File: config.mk
export PLATFORM = ihp-sg13g2
export DESIGN_NAME = conv_window_loader
export DESIGN_NICKNAME = d
export VERILOG_FILES = /design/src/rtl/conv_pkg.sv /design/src/rtl/conv_byte_packer.sv /design/src/rtl/conv_window_loader.sv
export SDC_FILE = /design/constraint.sdc
export NUM_CORES = 1
export LEC_CHECK = 0
export ABC_AREA = 0
export BUFFER_PORTS_ARGS = -buffer_cell sg13g2_buf_2
export CORE_UTILIZATION = 45
export DETAILED_ROUTE_END_ITERATION = 7
export GPL_TIMING_DRIVEN = 0
export PLACE_DENSITY_LB_ADDON = 0.2
export SLEW_MARGIN = 20
export SYNTH_ARGS = -nofsm -noshare
export SYNTH_HDL_FRONTEND = slang
export SYNTH_SLANG_ARGS = --single-unit
File: constraint.sdc
create_clock -name clk -period 1.35 [get_ports clk]
set_clock_uncertainty 0.15 [all_clocks]
set_input_delay 0.0675 -clock clk [delete_from_list [all_inputs] [get_ports clk]]
set_output_delay 0.0675 -clock clk [all_outputs]
set_load 0.05 [all_outputs]
File: src/rtl/conv_pkg.sv
// Shared definitions for the convolution window loader: DMA word layout,
// engine register map, packing geometry and the loader state encoding.
package conv_pkg;

  localparam int DMA_STB_BIT = 31;
  localparam int DMA_IDX_LSB = 24;
  localparam int DMA_DATA_W  = 24;

  localparam logic [2:0] PIX_BASE = 3'd0;
  localparam logic [2:0] KER_BASE = 3'd3;

  localparam logic [2:0] GROUPS_PER_CH   = 3'd6;
  localparam logic [1:0] BYTES_PER_GROUP = 2'd3;

  typedef enum logic [2:0] {
    IDLE,
    CLEAR,
    LOAD,
    ACC,
    DONE
  } loader_state_e;

endpackage

File: src/rtl/conv_byte_packer.sv
// Packs accepted bytes three at a time, first byte in the MSBs, and flags
// the cycle on which a group completes together with the packed word.
module conv_byte_packer
  import conv_pkg::*;
(
  input  logic                  clk,
  input  logic                  rst,
  input  logic                  accept,
  input  logic [7:0]            byte_in,
  output logic                  group_valid,
  output logic [DMA_DATA_W-1:0] group_word
);

  logic [1:0]  byte_cnt_q, byte_cnt_d;
  logic [15:0] pack_q, pack_d;

  // The completing byte is combined straight from the input so the group
  // is available on the same cycle it is accepted.
  always_comb begin
    byte_cnt_d  = byte_cnt_q;
    pack_d      = pack_q;
    group_valid = 1'b0;
    group_word  = {pack_q, byte_in};
    if (accept) begin
      pack_d = {pack_q[7:0], byte_in};
      if (byte_cnt_q == BYTES_PER_GROUP - 2'd1) begin
        byte_cnt_d  = '0;
        group_valid = 1'b1;
      end else begin
        byte_cnt_d = byte_cnt_q + 2'd1;
      end
    end
  end

  always_ff @(posedge clk) begin
    if (rst) begin
      byte_cnt_q <= '0;
      pack_q     <= '0;
    end else begin
      byte_cnt_q <= byte_cnt_d;
      pack_q     <= pack_d;
    end
  end

endmodule

File: src/rtl/conv_window_loader.sv
// Byte-stream to 3x3 engine register loader with per-channel accumulate control.
// Optional CONV_WINDOW_LOADER_KERNEL_REUSE_EN adds reuse_kernel (pixel-only loads).
module conv_window_loader
  import conv_pkg::*;
#(
  parameter int CH_W  = 8,
  parameter int IDX_W = 3
) (
  input  logic            clk,
  input  logic            rst,
  input  logic            start,
  input  logic [CH_W-1:0] cfg_channels,
  input  logic [7:0]      in_data,
  input  logic            in_valid,
  output logic            in_ready,
  output logic [31:0]     dma_word,
  output logic            acc_clear,
  output logic            acc_enable,
  output logic            busy,
  output logic            done
`ifdef CONV_WINDOW_LOADER_KERNEL_REUSE_EN
  ,
  input  logic            reuse_kernel
`endif
);

  loader_state_e   state_q, state_d;
  logic [CH_W-1:0] ch_cnt_q, ch_cnt_d;
  logic [CH_W-1:0] ch_last_q, ch_last_d;
  logic [IDX_W-1:0] group_cnt_q, group_cnt_d;
  logic            reuse_q, reuse_d;
  logic [31:0]     dma_word_q, dma_word_d;
  logic            acc_clear_q, acc_clear_d;
  logic            acc_enable_q, acc_enable_d;
  logic            done_q, done_d;

  logic [IDX_W-1:0]      group_target;
  logic                  accept;
  logic                  group_valid;
  logic [DMA_DATA_W-1:0] group_word;

  // Kernel reuse stops the channel after the pixel registers.
  assign group_target = reuse_q ? IDX_W'(KER_BASE) : IDX_W'(GROUPS_PER_CH);
  assign in_ready     = (state_q == LOAD) && (group_cnt_q < group_target);
  assign accept       = in_valid && in_ready;

  conv_byte_packer u_packer (
    .clk         (clk),
    .rst         (rst),
    .accept      (accept),
    .byte_in     (in_data),
    .group_valid (group_valid),
    .group_word  (group_word)
  );

  always_comb begin
    state_d      = state_q;
    ch_cnt_d     = ch_cnt_q;
    ch_last_d    = ch_last_q;
    group_cnt_d  = group_cnt_q;
    reuse_d      = reuse_q;
    dma_word_d   = {1'b0, dma_word_q[30:0]};
    acc_clear_d  = 1'b0;
    acc_enable_d = 1'b0;
    done_d       = 1'b0;
    case (state_q)
      IDLE: begin
        if (start) begin
          ch_last_d   = (cfg_channels == '0) ? '0 : cfg_channels - CH_W'(1);
          ch_cnt_d    = '0;
          group_cnt_d = IDX_W'(PIX_BASE);
`ifdef CONV_WINDOW_LOADER_KERNEL_REUSE_EN
          reuse_d     = reuse_kernel && (cfg_channels <= CH_W'(1));
`else
          reuse_d     = 1'b0;
`endif
          acc_clear_d = 1'b1;
          state_d     = CLEAR;
        end
      end
      CLEAR: state_d = LOAD;
      LOAD: begin
        if (group_valid) begin
          dma_word_d = '0;
          dma_word_d[DMA_STB_BIT] = 1'b1;
          dma_word_d[DMA_IDX_LSB +: IDX_W] = group_cnt_q;
          dma_word_d[DMA_DATA_W-1:0] = group_word;
          group_cnt_d = group_cnt_q + IDX_W'(1);
        end
        // The last group's strobe is on the bus now; accumulate next cycle.
        if (dma_word_q[DMA_STB_BIT] && (group_cnt_q == group_target)) begin
          acc_enable_d = 1'b1;
          state_d      = ACC;
        end
      end
      ACC: begin
        if (ch_cnt_q == ch_last_q) begin
          done_d  = 1'b1;
          state_d = DONE;
        end else begin
          ch_cnt_d    = ch_cnt_q + CH_W'(1);
          group_cnt_d = IDX_W'(PIX_BASE);
          state_d     = LOAD;
        end
      end
      DONE:    state_d = IDLE;
      default: state_d = IDLE;
    endcase
  end

  always_ff @(posedge clk) begin
    if (rst) begin
      state_q      <= IDLE;
      ch_cnt_q     <= '0;
      ch_last_q    <= '0;
      group_cnt_q  <= '0;
      reuse_q      <= 1'b0;
      dma_word_q   <= '0;
      acc_clear_q  <= 1'b0;
      acc_enable_q <= 1'b0;
      done_q       <= 1'b0;
    end else begin
      state_q      <= state_d;
      ch_cnt_q     <= ch_cnt_d;
      ch_last_q    <= ch_last_d;
      group_cnt_q  <= group_cnt_d;
      reuse_q      <= reuse_d;
      dma_word_q   <= dma_word_d;
      acc_clear_q  <= acc_clear_d;
      acc_enable_q <= acc_enable_d;
      done_q       <= done_d;
    end
  end

  assign dma_word   = dma_word_q;
  assign acc_clear  = acc_clear_q;
  assign acc_enable = acc_enable_q;
  assign done       = done_q;
  assign busy       = (state_q != IDLE);

endmodule

==> results of run 1 <==
==> how the worst min path moves through the flow <==
stage,startpoint,slack (ps),depth (start not counted),to
4_1_cts,cfg_channels[2],9,6,ch_last_q[5]$_SDFFE_PP0P_
2_1_floorplan,in_data[7],20,2,dma_word[7]$_SDFFE_PP0P_
3_5_place_dp,in_data[1],100,3,u_packer.pack_q[1]$_SDFFE_PP0P_
6_report,cfg_channels[2],20,6,ch_last_q[5]$_SDFFE_PP0P_
3_3_place_gp,in_data[1],100,3,u_packer.pack_q[1]$_SDFFE_PP0P_
5_1_grt,cfg_channels[2],10,6,ch_last_q[5]$_SDFFE_PP0P_
==> power groups by stage <==
| stage | logic (uW) | registers (uW) | clock network (uW) |
|---|---|---|---|
| floorplan | 205 | 2940 | 0 |
| global placement | 276 | 2940 | 0 |
| detailed placement | 294 | 2940 | 0 |
| CTS | 378 | 2910 | 1530 |
| global route | 495 | 2910 | 1620 |
| finish | 456 | 2910 | 1500 |
==> state kept, by name, indices dropped and copies added, names as in the netlist <==
register             count
ch_cnt_q                 8
u_packer.byte_cnt_q      2
dma_word                28
ch_last_q                8
acc_enable               1
group_cnt_q              3
done                     1
state_q                  3
acc_clear                1
u_packer.pack_q         16
==> cells in the final DEF, fill, tap and decap left out, drive strengths merged <==
cell / synthesis / final
a21o: 4 / 4
a21oi: 56 / 56
a22oi: 3 / 3
and2: 6 / 6
and4: 1 / 1
buf: 26 / 141
dfrbpq: 71 / 71
dlygate4sd3: 0 / 27
inv: 9 / 18
mux2: 6 / 6
nand2: 102 / 102
nand2b: 3 / 3
nand3: 3 / 3
nand3b: 3 / 3
nand4: 8 / 8
nor2: 19 / 19
nor2b: 7 / 7
nor3: 11 / 11
nor4: 3 / 3
o21ai: 21 / 21
or2: 4 / 4
or4: 4 / 4
tiehi: 1 / 71
tielo: 1 / 4
xnor2: 10 / 10
xor2: 2 / 2
==> through the flow <==
step                hold WS (ps)  util, %
floorplan                   16.7        -
global placement             104     53.9
detailed placement           104     55.0
CTS                         8.98     63.6
global route                14.8     66.1
finish                      22.7     66.1
==> cell families after synthesis <==
group | after synthesis
and+or+nand+nor | 174
AOI/OAI and AO/OA | 84
DFF | 71
buffers and inverters | 35
xor gates and xnor gates | 12
muxes | 6
other | 2
==> what timing repair did <==
action / CTS / global route
hold endpoints to repair: 30 / 0
setup buffers: 10 / 19
setup endpoints to repair: 69 / 55
pin swaps: 9 / 34
hold buffers: 27 / 0
gates resized for setup: 58 / 35
==> routing by layer <==
layer	GRT usage, %	part of all wire (%)
Metal3	10.9	40
Metal2	19.6	56
Metal5	0	0
Metal4	0.0380	3.5
==> critical path, cell delays in order, from the launching register on <==
cell      delay, ps
dfrbpq_2        190
buf_8            80
or2_2           150
or4_1           240
buf_8           100
buf_16           70
buf_16           70
buf_16           80
nand2_2          40
a21oi_2          50
==> cell type report <==
| class | instances | share of cell area, % |
|---|---|---|
| Timing Repair Buffer | 128 | 17.7 |
| Inverter | 9 | 0.529 |
| Multi-Input combinational cell | 276 | 29.9 |
| Clock buffer | 17 | 4.23 |
| Sequential cell | 71 | 37.8 |
| Buffer | 23 | 3.45 |
| Tie cell | 75 | 5.88 |
| Clock inverter | 9 | 0.529 |
==> impl_metrics.yaml, run 1 <==
run_status:
  status: "finished with violations"
  violations: "fanout limit, setup timing"
layout:
  seq_area_mm2: 0.00350
  nets: 621
  syn_to_final_growth_pct: 42.4
  fin_area_mm2: 0.00926
  multi_input_area_mm2: 0.00277
  post_route_cells_drive_above_1_share_pct: 29.4
  fin_cells: 608
  n_antenna_cell: 0
  num-fill-cells: 684
synth:
  ys_ff_latch: 71
  synth_most_common_cell: "nand2_1"
  synth_comb_area_leader: "simple AND/OR/NAND/NOR gates"
  synth_xor_area_share_pct: 2.68
  synth_cell_type_count: 34
  synth_top_flop_cell: "dfrbpq_1"
  yosys.area.top_type: "dfrbpq_1"
  postSynthCellCount: 384
  yosys_warnings: 1
  ys_seq_area_share_pct: 53.5
  yosysTopAreaCellShare_pct: 53.5
  synth-compound-area-share_pct: 13.7
  avgSynthCellArea_um2: 16.9
  synth_area_leaders: "dfrbpq_1, nand2_1, a21oi_1"
  yosys.area_share.simple_pct: 23.2
  synthTopCellsByCount: "nand2_1, dfrbpq_1, a21oi_1"
  synthMuxAreaShare_pct: 1.73
  synth_area_mm2: 0.00650
detailed_routing:
  metal2_length_um: 7170
  drt-total-wl_um: 12800
  first_pass_iters: 4
  wl_per_cell_um: 21.0
  viasPerCell: 5.28
  dr_wl_metal4_um: 444
  antenna_left: 0
  drtIter0Drc: 193
  drc_errors: 0
  wl_metal3_um: 5170
  vias: 3208
global_routing:
  grt_max_degree: 17
  grt_first_pass_wirelength_um: 20300
  grt-ovfl-total: 0
  antenna_found_initial: 0
  grt_pass1_vias: 3243
  grt_usage_pct: 7.38
floorplan:
  coreArea_mm2: 0.0140
  row_count: 31
  initial_utilization_pct: 46.4
  taps: 0
  io-pin-count: 57
  die_area_mm2: 0.0241
  die_h_um: 155
  die_w_um: 155
timing:
  setup_slack_ps: -8.86
  drv_fanout: 1
  relSlewSlack_pct: 88.0
  clock.fmax_mhz: 736
  fin_crit_sh_pct: 101
  hold_viol: 0
  worstMarginPinSlew_ps: 301
  drv_slew: 0
  setup-violations-final: 2
  finalSetupTns_ps: -8.95
  rsz0062_at_grt: "yes"
  period_minus_slack_ps: 1360
setup_path:
  worstPathArrival_ps: 1410
  rr_endpoint: "dma_word[8]$_SDFFE_PP0P_"
  r2r_cells: 9
  cp-startpoint: "state_q[2]$_SDFFE_PP0P_"
  crit_fanout: 8
  reg2reg_from: "state_q[2]$_SDFFE_PP0P_"
  crit_path_end: "dma_word[8]$_SDFFE_PP0P_"
  end_kind: "flop"
  required_ps: 1410
  startpoint_type: "flop"
  ff2ff_setup_slack_ps: -9
  crit_type: "reg2reg"
clock_tree:
  clock_sinks: 71
  ctsLongestPathBuffers: 2
  tritoncts: "done"
  cts_buffers: 17
  root_buffer: "buf_4"
  clk_latency_ps: 330
  htreeDepth: 4
  clk_pin_slew_ps: 30
placed_design:
  pre_cts_ws_ps: -542
  gp_congestion: 0.498
  dp_hpwl_um: 9180
  placed_area_mm2: 0.00770
  portBuffers: 51
  dpl.cell_count: 529
power:
  power.internal_uw: 4040
  clkPwrFrac_pct: 30.8
  p_switching_uw: 824
  netSwitchingFraction_pct: 16.9
  powerDensity_mw_per_mm2: 526
  total_power_uw: 4870
  pwr-share-comb_pct: 9.4
  leakagePower_uw: 0.363
  power_frac_seq_pct: 59.9
  peakVddDrop_mv: 8.22
min_path:
  hold_path.class: "in2reg"
flow_run:
  max_cap_violations: 0
Note: power is estimated with default switching activity, not from simulation.
==> inputs of run 2 (changes only) <==
CORE_UTILIZATION = 51   (was 45)
CTS_BUF_LIST = sg13g2_buf_8 sg13g2_buf_16   (was not set)
==> impl_metrics.yaml, run 2 (synthesis gave the netlist of run 1 again) <==
timing:
  hold_viol: 0
  drv_fanout: 1
  relSlewSlack_pct: 89.6
  rsz0062_at_grt: "yes"
  setup_slack_ps: -6.78
  finalSetupTns_ps: -6.78
  drv_slew: 0
  setup-violations-final: 1
  period_minus_slack_ps: 1360
  fin_crit_sh_pct: 101
  worstMarginPinSlew_ps: 261
  clock.fmax_mhz: 737
  hold_ws_ps: 12.3
global_routing:
  grt_max_degree: 17
  antenna_found_initial: 0
  grt_first_pass_wirelength_um: 21100
  grt_usage_pct: 8.63
  grt-ovfl-total: 0
  grt_pass1_vias: 3369
layout:
  final_common_cell: "nand2_1"
  nets: 629
  largest_reg_flops: 28
  n_antenna_cell: 0
  syn_to_final_growth_pct: 48.2
  post_route_cells_drive_above_1_share_pct: 29.1
  fin_cells: 616
  final_cell_mix: "nand2_1, tiehi, buf_2, dfrbpq_1, buf_1"
  num-fill-cells: 476
  final_util_pct: 78.2
setup_path:
  worstPathArrival_ps: 1360
  crit_path_end: "ch_cnt_q[5]$_SDFFE_PP0P_"
  r2r_cells: 7
  crit_type: "reg2reg"
  rr_endpoint: "ch_cnt_q[5]$_SDFFE_PP0P_"
  cp-startpoint: "ch_cnt_q[1]$_SDFFE_PP0P_"
  end_kind: "flop"
  startpoint_type: "flop"
  crit_fanout: 5
  required_ps: 1360
  ff2ff_setup_slack_ps: -7
  reg2reg_from: "ch_cnt_q[1]$_SDFFE_PP0P_"
detailed_routing:
  dr_wl_metal4_um: 606
  first_pass_iters: 4
  drt-total-wl_um: 13900
  top_layer: "Metal5"
  vias: 3314
  wl_per_cell_um: 22.6
  viasPerCell: 5.38
  drtIter0Drc: 334
  metal2_length_um: 7500
  drc_errors: 0
  wl_metal3_um: 5800
  antenna_left: 0
clock_tree:
  cts_buffers: 17
  htreeDepth: 4
  tritoncts: "done"
  root_buffer: "buf_8"
  ctsLongestPathBuffers: 2
  clk_latency_ps: 290
  clk_pin_slew_ps: 30
  clock_sinks: 71
flow_run:
  max_cap_violations: 0
power:
  netSwitchingFraction_pct: 16.6
  total_power_uw: 5870
  pwr-share-comb_pct: 7.5
  p_switching_uw: 975
  leakagePower_uw: 0.256
  power.internal_uw: 4890
  power_frac_seq_pct: 49.7
  clkPwrFrac_pct: 42.8
  powerDensity_mw_per_mm2: 609
  peakVddDrop_mv: 7.02
placed_design:
  dpl.cell_count: 529
  gp_congestion: 0.515
  portBuffers: 51
  dp_hpwl_um: 9170
floorplan:
  row_count: 29
  taps: 0
  die_h_um: 148
  die_w_um: 148
  die_area_mm2: 0.0219
  initial_utilization_pct: 52.8
  io-pin-count: 57
  coreArea_mm2: 0.0123
run_status:
  status: "finished with violations"
  violations: "fanout limit, setup timing"
min_path:
  hold_path.class: "in2reg"
==> run 2: worst min-delay path by stage <==
stage	to	start	slack [ps]	cells past startpoint
after CTS	ch_cnt_q[7]$_SDFFE_PP0P_	rst	2	4
after floorplan	dma_word[7]$_SDFFE_PP0P_	in_data[7]	20	2
after detailed placement	dma_word[0]$_SDFFE_PP0P_	in_data[0]	110	3
after global routing	ch_last_q[0]$_SDFFE_PP0P_	start	10	5
final	ch_last_q[0]$_SDFFE_PP0P_	start	10	5
after global placement	dma_word[0]$_SDFFE_PP0P_	in_data[0]	100	3
==> run 2: per-layer routing <==
layer   vias to the layer above  GRT usage, %
Metal5                        -             0
Metal4                        5        0.0846
Metal3                       99          13.2
Metal2                     1484          22.4
Metal1                     1726             -
==> run 2: layout make-up <==
cell class	instances	area [um2]	area share, %
tie	75	544	5.65
inverter	9	49.0	0.509
buffer	23	339	3.52
timing repair buffer	136	1630	16.9
multi-input combinational	276	2780	28.9
clock buffer	17	749	7.78
clock inverter	9	49.0	0.509
sequential	71	3500	36.3
==> run 2: worst max-delay path: stages, from the launching register on <==
cell	delay (ps)
dfrbpq_2	210
xnor2_1	100
nand4_1	130
buf_2	100
buf_1	80
o21ai_1	230
a21oi_1	120
o21ai_1	110
==> run 2: power by group through the flow <==
stage | sequential (uW) | combinational, uW | clock (uW)
floorplan | 2940 | 205 | 0
global placement | 2940 | 274 | 0
detailed placement | 2940 | 292 | 0
CTS | 2920 | 360 | 2540
global route | 2920 | 476 | 2640
finish | 2920 | 438 | 2510
==> run 2: metrics by stage <==
step | instance area [um2] | setup WS [ps]
finish | 9630 | -6.78
global placement | 7550 | -181
floorplan | 7080 | -52.0
CTS | 9160 | 2.33
global route | 9630 | -79.3
detailed placement | 7700 | -495
==> run 2: what timing repair did <==
action                     in CTS  in global routing
hold endpoints to repair       27                  0
resized for setup              50                 40
pin swaps                      10                 20
setup buffers                  19                 26
setup endpoints to repair      66                 56
hold buffers                   20                  0
==> inputs of run 3 (changes only) <==
GPL_TIMING_DRIVEN = not set   (was 0)
==> impl_metrics.yaml, run 3 (synthesis gave the netlist of run 1 again) <==
min_path:
  hold_start: "u_packer.pack_q[14]$_SDFFE_PP0P_"
  hold_path.class: "reg2reg"
layout:
  syn_to_final_growth_pct: 35.9
  nets: 590
  final_common_cell: "nand2_1"
  n_antenna_cell: 0
  post_route_cells_drive_above_1_share_pct: 24.4
  final_cell_mix: "nand2_1, tiehi, dfrbpq_1, buf_2, a21oi_1"
  largest_reg_flops: 28
  fin_cells: 577
flow_run:
  max_cap_violations: 0
setup_path:
  worstPathArrival_ps: 1310
  crit_type: "in2reg"
  cp-startpoint: "cfg_channels[0]"
  reg2reg_from: "state_q[2]$_SDFFE_PP0P_"
  end_kind: "flop"
  crit_fanout: 5
  startpoint_type: "primary input"
  required_ps: 1370
detailed_routing:
  drc_errors: 0
  first_pass_iters: 4
  dr_wl_metal4_um: 298
  wl_per_cell_um: 20.1
  vias: 3024
  metal2_length_um: 6100
  wl_metal3_um: 5190
  drt-total-wl_um: 11600
  drtIter0Drc: 163
  viasPerCell: 5.24
  antenna_left: 0
global_routing:
  grt_pass1_vias: 3087
  grt_max_degree: 17
  grt-ovfl-total: 0
  antenna_found_initial: 0
  grt_usage_pct: 7.54
  grt_first_pass_wirelength_um: 18700
placed_design:
  gp_congestion: 0.512
  dp_hpwl_um: 8880
  portBuffers: 52
  pre_cts_ws_ps: 3.22
  dpl.cell_count: 525
clock_tree:
  clk_pin_slew_ps: 30
  root_buffer: "buf_8"
  cts_buffers: 17
  htreeDepth: 4
  ctsLongestPathBuffers: 2
  clk_latency_ps: 290
  clock_sinks: 71
  tritoncts: "done"
floorplan:
  die_area_mm2: 0.0219
  initial_utilization_pct: 52.8
  io-pin-count: 57
  die_w_um: 148
  coreArea_mm2: 0.0123
  row_count: 29
  die_h_um: 148
  taps: 0
timing:
  worstMarginPinSlew_ps: 334
  period_minus_slack_ps: 1280
  hold_viol: 0
  drv_slew: 0
  drv_fanout: 1
  fin_crit_sh_pct: 95.1
  finalSetupTns_ps: 0
  relSlewSlack_pct: 86.7
  setup-violations-final: 0
  setup_slack_ps: 66.2
  clock.fmax_mhz: 779
run_status:
  status: "finished with violations"
  violations: "fanout limit"
power:
  leakagePower_uw: 0.278
  peakVddDrop_mv: 7.56
  powerDensity_mw_per_mm2: 652
==> run 3: cell count changes in the layout (fill, tap and decap cells not counted), moves of 6 or more <==
cell and change:
dfrbpq_1 +6, nand2_2 -7, dfrbpq_2 -6, nand2_1 +7, buf_1 -23, buf_8 -12, buf_16 -7
==> run 3: path summary, 6_finish.rpt <==
path                                                  end  slack [ps]  depth (start not counted)
worst max-delay path            ch_last_q[4]$_SDFFE_PP0P_          70                          6
worst min-delay path            dma_word[22]$_SDFFE_PP0P_         140                          2
worst max register to register   dma_word[0]$_SDFFE_PP0P_          70                          6
worst min register to register  dma_word[22]$_SDFFE_PP0P_         140                          2
==> run 3: critical path, stage by stage <==
cell and delay (ps):
dlygate4sd3_1 370, buf_2 110, nor4_2 200, xnor2_1 120, dlygate4sd3_1 380, o21ai_1 60
==> run 3: area by class of cell <==
| cell class | instances | area [um2] |
|---|---|---|
| Clock inverter | 9 | 49.0 |
| Fill cell | 569 | 3480 |
| Sequential cell | 71 | 3490 |
| Timing Repair Buffer | 120 | 1240 |
| Multi-Input combinational cell | 276 | 2720 |
| Clock buffer | 17 | 749 |
| Tie cell | 75 | 544 |
| Inverter | 9 | 50.8 |
==> run 3: timing repair <==
action	4_1_cts	5_1_grt
hold buffers	22	0
endpoints found under the hold margin	36	0
resized for setup	0	13
setup buffers	2	2
pin swaps	2	4
setup endpoints to repair	3	48
==> run 3: power by group <==
part / switching, uW / internal (uW)
Combinational: 190 / 147
Clock: 716 / 1790
Sequential: 20.4 / 2900
Total: 926 / 4840
==> run 3: per-stage QoR <==
step / power (uW) / utilization [%] / area, um2 / hold slack, ps
2_1_floorplan: 3140 / - / 7080 / 16.7
5_1_grt: 5930 / 71.8 / 8830 / 153
6_report: 5760 / 71.8 / 8830 / 143
3_5_place_dp: 3210 / 61.6 / 7590 / 100
3_3_place_gp: 3210 / 61.6 / 7590 / 95.5
4_1_cts: 5770 / 71.2 / 8760 / 145
==> run 3: layer usage <==
layer	track usage (%)	up-vias	part of all wire, %
Metal2	18.7	1314	53
Metal1	-	1644	-
Metal5	0	-	0
Metal4	0	0	2.6
Metal3	12.2	66	45
